<file path="src/rtl/btn_pulse_gen_if.sv">
// Push-button event bus: raw button level in, debounced level and one-cycle event pulses out.
// "release" is a reserved word in SystemVerilog, so the release pulse is carried as rel.
`timescale 1ns/1ps
interface btn_pulse_gen_if;
    logic btn;
    logic btn_db;
    logic press;
    logic long_press;
    logic rep;
    logic rel;

    modport master (
        output btn,
        input  btn_db, press, long_press, rep, rel
    );

    modport slave (
        input  btn,
        output btn_db, press, long_press, rep, rel
    );
endinterface

</file>
<file path="src/rtl/btn_pulse_gen.sv">
// Debounces a raw push button and emits registered one-cycle press / long-press /
// auto-repeat / release pulses plus a clean debounced level.
//   state      | meaning
//   S_IDLE     | button released and debounced
//   S_DB_PRESS | rising level seen, debouncing the press
//   S_HELD     | press accepted, timing toward long press
//   S_LONG     | long press issued, auto-repeat running
//   S_DB_REL   | falling level seen, debouncing the release
`timescale 1ns/1ps
module btn_pulse_gen #(
    parameter logic [25:0] T_DB   = 26'h0F4_240,
    parameter logic [25:0] T_LONG = 26'h2FA_F080,
    parameter logic [25:0] T_REP  = 26'h098_9680
) (
    input  logic           clk,
    input  logic           rst,
    btn_pulse_gen_if.slave bus
);
    localparam logic [2:0] S_IDLE     = 3'd0;
    localparam logic [2:0] S_DB_PRESS = 3'd1;
    localparam logic [2:0] S_HELD     = 3'd2;
    localparam logic [2:0] S_LONG     = 3'd3;
    localparam logic [2:0] S_DB_REL   = 3'd4;

    logic [2:0]  state;
    logic        s1;
    logic        btn_s;
    logic [25:0] db_cnt;
    logic [25:0] hold_cnt;
    logic [25:0] rep_cnt;
    logic        long_f;
    logic        btn_db_q;
    logic        press_q;
    logic        long_press_q;
    logic        rep_q;
    logic        rel_q;

    assign bus.btn_db     = btn_db_q;
    assign bus.press      = press_q;
    assign bus.long_press = long_press_q;
    assign bus.rep        = rep_q;
    assign bus.rel        = rel_q;

    always_ff @(posedge clk or posedge rst) begin
        if (rst) begin
            state        <= S_IDLE;
            s1           <= 1'b0;
            btn_s        <= 1'b0;
            db_cnt       <= '0;
            hold_cnt     <= '0;
            rep_cnt      <= '0;
            long_f       <= 1'b0;
            btn_db_q     <= 1'b0;
            press_q      <= 1'b0;
            long_press_q <= 1'b0;
            rep_q        <= 1'b0;
            rel_q        <= 1'b0;
        end else begin
            s1           <= bus.btn;
            btn_s        <= s1;
            press_q      <= 1'b0;
            long_press_q <= 1'b0;
            rep_q        <= 1'b0;
            rel_q        <= 1'b0;

            case (state)
                S_IDLE: begin
                    if (btn_s) begin
                        state  <= S_DB_PRESS;
                        db_cnt <= T_DB - 26'd1;
                    end
                end
                S_DB_PRESS: begin
                    if (!btn_s) begin
                        state <= S_IDLE;
                    end else if (db_cnt == '0) begin
                        state    <= S_HELD;
                        press_q  <= 1'b1;
                        btn_db_q <= 1'b1;
                        hold_cnt <= T_LONG - 26'd1;
                        long_f   <= 1'b0;
                    end else begin
                        db_cnt <= db_cnt - 26'd1;
                    end
                end
                S_HELD: begin
                    if (!btn_s) begin
                        state  <= S_DB_REL;
                        db_cnt <= T_DB - 26'd1;
                    end else if (hold_cnt == '0) begin
                        state        <= S_LONG;
                        long_press_q <= 1'b1;
                        rep_cnt      <= T_REP - 26'd1;
                        long_f       <= 1'b1;
                    end else begin
                        hold_cnt <= hold_cnt - 26'd1;
                    end
                end
                S_LONG: begin
                    if (!btn_s) begin
                        state  <= S_DB_REL;
                        db_cnt <= T_DB - 26'd1;
                    end else if (rep_cnt == '0) begin
                        rep_q   <= 1'b1;
                        rep_cnt <= T_REP - 26'd1;
                    end else begin
                        rep_cnt <= rep_cnt - 26'd1;
                    end
                end
                S_DB_REL: begin
                    // hold_cnt/rep_cnt stay frozen so a release bounce resumes the old cadence
                    if (btn_s) begin
                        state <= long_f ? S_LONG : S_HELD;
                    end else if (db_cnt == '0) begin
                        state    <= S_IDLE;
                        rel_q    <= 1'b1;
                        btn_db_q <= 1'b0;
                    end else begin
                        db_cnt <= db_cnt - 26'd1;
                    end
                end
                default: state <= S_IDLE;
            endcase
        end
    end
endmodule

</file>
<file path="src/flat_wrapper.sv">
// flat-port wrapper written by rule: the top's interface ports become plain ports
module btn_pulse_gen_flat 
#(
    parameter logic [25:0] T_DB   = 26'h0F4_240,
    parameter logic [25:0] T_LONG = 26'h2FA_F080,
    parameter logic [25:0] T_REP  = 26'h098_9680
)
  (clk, rst, bus_btn, bus_btn_db, bus_press, bus_long_press, bus_rep, bus_rel);
  btn_pulse_gen_if bus_i ();
  input  logic clk;
  input  logic rst;
  input wire logic [$bits(bus_i.btn)-1:0] bus_btn;
  output wire logic [$bits(bus_i.btn_db)-1:0] bus_btn_db;
  output wire logic [$bits(bus_i.press)-1:0] bus_press;
  output wire logic [$bits(bus_i.long_press)-1:0] bus_long_press;
  output wire logic [$bits(bus_i.rep)-1:0] bus_rep;
  output wire logic [$bits(bus_i.rel)-1:0] bus_rel;
  assign bus_i.btn = bus_btn;
  assign bus_btn_db = bus_i.btn_db;
  assign bus_press = bus_i.press;
  assign bus_long_press = bus_i.long_press;
  assign bus_rep = bus_i.rep;
  assign bus_rel = bus_i.rel;
  btn_pulse_gen #(.T_DB(T_DB), .T_LONG(T_LONG), .T_REP(T_REP)) u_core (.clk(clk), .rst(rst), .bus(bus_i));
endmodule
</file>
<file path="config.mk">
export PLATFORM = ihp-sg13g2
export DESIGN_NAME = btn_pulse_gen_flat
export DESIGN_NICKNAME = d
export VERILOG_FILES = /design/src/rtl/btn_pulse_gen_if.sv /design/src/rtl/btn_pulse_gen.sv /design/src/flat_wrapper.sv
export SDC_FILE = /design/constraint.sdc
export NUM_CORES = 1
export LEC_CHECK = 0
export BUFFER_PORTS_ARGS = -buffer_cell sg13g2_buf_2
export CORE_MARGIN = 22
export CORE_UTILIZATION = 35
export DETAILED_ROUTE_END_ITERATION = 8
export PLACE_DENSITY = 0.53
export SLEW_MARGIN = 30
export SYNTH_ARGS = -nofsm -noshare
export SYNTH_HDL_FRONTEND = slang
export SYNTH_SLANG_ARGS = --single-unit
</file>
<file path="constraint.sdc">
create_clock -name clk -period 2.42 [get_ports clk]
set_clock_uncertainty 0.15 [all_clocks]
set_input_delay 0.484 -clock clk [delete_from_list [all_inputs] [get_ports clk]]
set_output_delay 0.484 -clock clk [all_outputs]
set_load 0.01 [all_outputs]
</file>
==> impl.org <==
** Clocking
- At the later pin of the worst-skew pair, clock insertion delay measures 0.30 ns.
- The number of clock buffers added by TritonCTS is 17.
- Post-CTS Hold Buffers :: 0
- Clock tree synthesis found a total of 89 sinks.
- H-tree lvl count :: 4
- In this run the deepest clock path goes through 2 buffers.
- Root Driver :: sg13g2_buf_8
- Post-CTS repair changed the size of 0 cells.
- Clock-pin slew was measured on the worst setup and hold paths at about 0.030 ns.
- CTS tree :: done
- In this run the post-CTS setup repair buffer count came out at 0.

** Floorplanning
- Number of tap cells inserted :: 0
- For this configuration, the core starts out at a cell density of 0.353.
- The initialized floorplan defines 44 standard-cell rows.
- Die outline height :: between 200 and 250 um
- Measured along the x axis, the die boundary spans approximately 210 um.
- Pin placement for this block handled 8 I/O pins.
- Core outline area :: 27,800 sq um
- Die ar. :: approximately 45,000 sq um

** Timing
- Static timing analysis puts the maximum clock frequency at between 400 and 500 MHz.
- Worst rel slew slack :: 0.831
- The count of endpoints failing hold in the final timing report is 0.
- Final worst-path cycle share :: 0.827
- Setup repair after global routing left no endpoint under its margin.
- Transition at the pin with the smallest max-transition slack :: 0.424 ns
- Final count of pins violating max slew :: 0
- Summed negative setup slack over all endpoints :: 0 ns
- The max-fanout violation count is 1.
- The clock period could shrink to around 2 ns.
- Total setup violations reported at the end of the flow :: 0

** Worst setup path
- Endpoint class of the critical path :: register
- Critical path's slowest cell :: sg13g2_nor4_1
- The critical path is of the register to register type.
- In this run the critical register-to-register path is launched from u_core.hold_cnt[23].
- Max FO, Critical Path :: 8
- The endpoint identified for the worst register-to-register timing path is u_core.rep_cnt[14].
- Worst Reg-to-Reg Cells :: 7
- For this run, the slowest stage of the critical path takes 0.37 ns.
- For the worst setup path, the data required time is 2.46 ns.
- Data on the critical path arrives at its endpoint at 2.04 ns.
- Flop-to-flop setup slack :: 0.42 ns
- Library cell appearing most often on the critical path :: sg13g2_buf_1
- The critical path goes through nor4_1 -> nand4_1 -> o21ai_1 -> buf_1 -> buf_1 -> and4_1 -> a21o_1.
- Crit path launch type :: register

** Cells and area
- In the layout the commonest cells are 89 x sg13g2_dfrbpq_1, 71 x sg13g2_o21ai_1, 55 x sg13g2_buf_1.
- Once layout is done, the placed cells without fillers occupy roughly 10,000 sq um.
- At the end of the flow, the number of nets in the layout was about 670.
- Final standard cell utilization of the core :: 0.377
- Number of filler instances in the final layout :: roughly 1,800
- From synthesis to final layout, the design area changed by 7.02%.
- The number of antenna diodes in the final layout is 0.
- Commonest non-fill, non-tap cell in the layout :: sg13g2_dfrbpq_1
- In the final layout, the share of cells above drive strength 1 is 0.0570.

** Worst hold path
- The worst hold path terminates at u_core.btn_s.
- The startpoint identified for the worst hold timing path is u_core.s1.
- The worst hold path passes through 0 cells.
- Type of the most critical hold path :: register to register

** Route
- Wire length per cell :: approximately 28 um
- Using the TritonRoute via totals, the vias-per-cell ratio works out to roughly 7.2.
- Detailed-router iteration count before antenna repair :: 4
- The count of nets left with antenna violations once routing finished came out at 0.
- For this run, design rule violations remaining after detail routing come to 0.
- Number of violations reported at the end of detailed-routing iteration 0 :: between 300 and 400
- Final wirelength :: 18.6 mm
- For this block, the via count after detailed routing is around 4,800.

** Power and ir drop
- Sequential share of power :: 0.562
- Internal power comes to slightly above 3 mW.
- Of the total power, the share spent switching nets is 0.155.
- PwrDens :: 341 nW/um^2
- Of the total power, the clock network draws 0.413.
- Leakage power :: 1130 nW
- Part of the power in combinational logic :: 0.025
- Summed over all nets, the switching power comes to 553 uW.
- Peak supply drop :: 5.05 mV
- Overall power after layout :: around 3.6 mW

** GRT
- In the global route stage, overall resource usage came out at 0.0574.
- The first global-routing pass estimated 30.1 mm of wire.
- Pin count of the biggest net entering global routing :: 17
- Initial antenna violation count :: 0
- The via count of the first global-routing pass is ~5,000.
- For this run the aggregate overflow at the end of global routing stands at 0.

** Synthesis
- The synthesized design contains 89 register bits.
- Average size of a mapped cell :: 15.4 sq um
- For this run, the number of Yosys warnings is 1.
- Sequential area share after synthesis :: 0.445
- Post-synthesis instance area :: between 9000 and 10,000 sq um
- Synthesis instantiated 31 different standard cells from the library.
- Counting every instance in the synthesized netlist gives 636.
- Net count after synthesis :: about 640

** Run status
- The checks that failed: fanout limit.
- Run status :: complete, but fails checks

** Placement
- Detailed Place HPWL :: 13.7 mm
- Input and output buffers added on the ports amount to 7.
- The placed instances occupy a cell area of 9690 sq um.
- At the end of routability-driven placement, the weighted congestion stood at roughly 0.46.

** Flow run
- The tool flagged a number of max-cap violations equal to 0.
==> cell type report <==
cell class	count	area, sq um	area share
Timing Repair Buffer	63	472	0.0450
Clock buffer	17	749	0.0715
Sequential cell	89	4360	0.416
Multi-Input combinational cell	444	4610	0.440
Clock inverter	7	38.1	0.00364
Inverter	47	256	0.0244
==> critical path, delay by kind of cell (launching register included) <==
family | cells | cell delay [ns]
buffers and inverters | 2 | 0.40
and+or+nand+nor | 3 | 0.82
AOI/OAI and AO/OA | 2 | 0.30
DFF | 1 | 0.22
==> logic make-up (layout without fill, tap and decap cells) <==
group | count (synthesis) | in the layout | share of synthesized area
flip-flops | 89 | 89 | 0.445
AO/OA/AOI/OAI | 154 | 154 | 0.165
buffers and inverters | 103 | 134 | 0.0845
multiplexers | 12 | 12 | 0.0222
AND/OR/NAND/NOR | 278 | 278 | 0.283
==> layer usage <==
metal   wire length [um]  global-route usage
Metal2              9590               0.138
Metal3              8680              0.0962
Metal4               280                   0
Metal5                 9                   0
==> per-stage QoR <==
step	worst slack [ns]	instances	hold slack [ns]
after global routing	0.255	667	0.0493
final	0.419	667	0.0429
after detailed placement	0.463	643	0.0356
after global placement	0.518	643	0.0357
after floorplan	0.0400	636	0.0336
after CTS	0.445	667	0.0439
==> registers in the layout, indices dropped and copies added (netlist names) <==
register and count:
u_core.bus.btn_db 1, u_core.bus.rel 1, u_core.db_cnt 26, u_core.bus.long_press 1, u_core.rep_cnt 26, u_core.s1 1, u_core.state 3, u_core.btn_s 1
u_core.bus.press 1, u_core.bus.rep 1, u_core.hold_cnt 26, u_core.long_f 1
==> power groups by stage <==
stage | logic (mW) | registers [mW] | clock network, mW
2_1_floorplan | 0.0662 | 2.02 | 0
3_3_place_gp | 0.0872 | 2.02 | 0
3_5_place_dp | 0.0887 | 2.02 | 0
4_1_cts | 0.0893 | 2.01 | 1.50
5_1_grt | 0.100 | 2.01 | 1.56
6_report | 0.0882 | 2.01 | 1.48
==> how the worst max path moves through the flow <==
stage	from	end	slack, ns	cells past startpoint
2_1_floorplan	rst	u_core.btn_s	0.04	1
3_3_place_gp	u_core.state[2]	u_core.hold_cnt[4]	0.52	9
3_5_place_dp	u_core.hold_cnt[23]	u_core.rep_cnt[16]	0.46	7
4_1_cts	u_core.hold_cnt[23]	u_core.rep_cnt[14]	0.45	7
5_1_grt	u_core.hold_cnt[12]	u_core.rep_cnt[14]	0.25	7
6_report	u_core.hold_cnt[23]	u_core.rep_cnt[14]	0.42	7
==> Yosys cell counts, drive strengths merged <==
library cell	instances	area, sq um
a21o	22	279
a21oi	30	278
a221oi	21	305
a22oi	10	108
and2	14	127
and3	6	76.2
and4	8	116
buf	56	572
dfrbpq	89	4360
inv	47	256
mux2	12	218
nand2	32	240
nand2b	11	99.8
nand3	29	263
nand3b	8	102
nand4	15	163
nor2	38	283
nor2b	10	90.7
nor3	41	372
nor4	34	457
o21ai	71	644
or2	11	99.8
or3	11	140
or4	10	145
(Power assumes the default switching activity.)
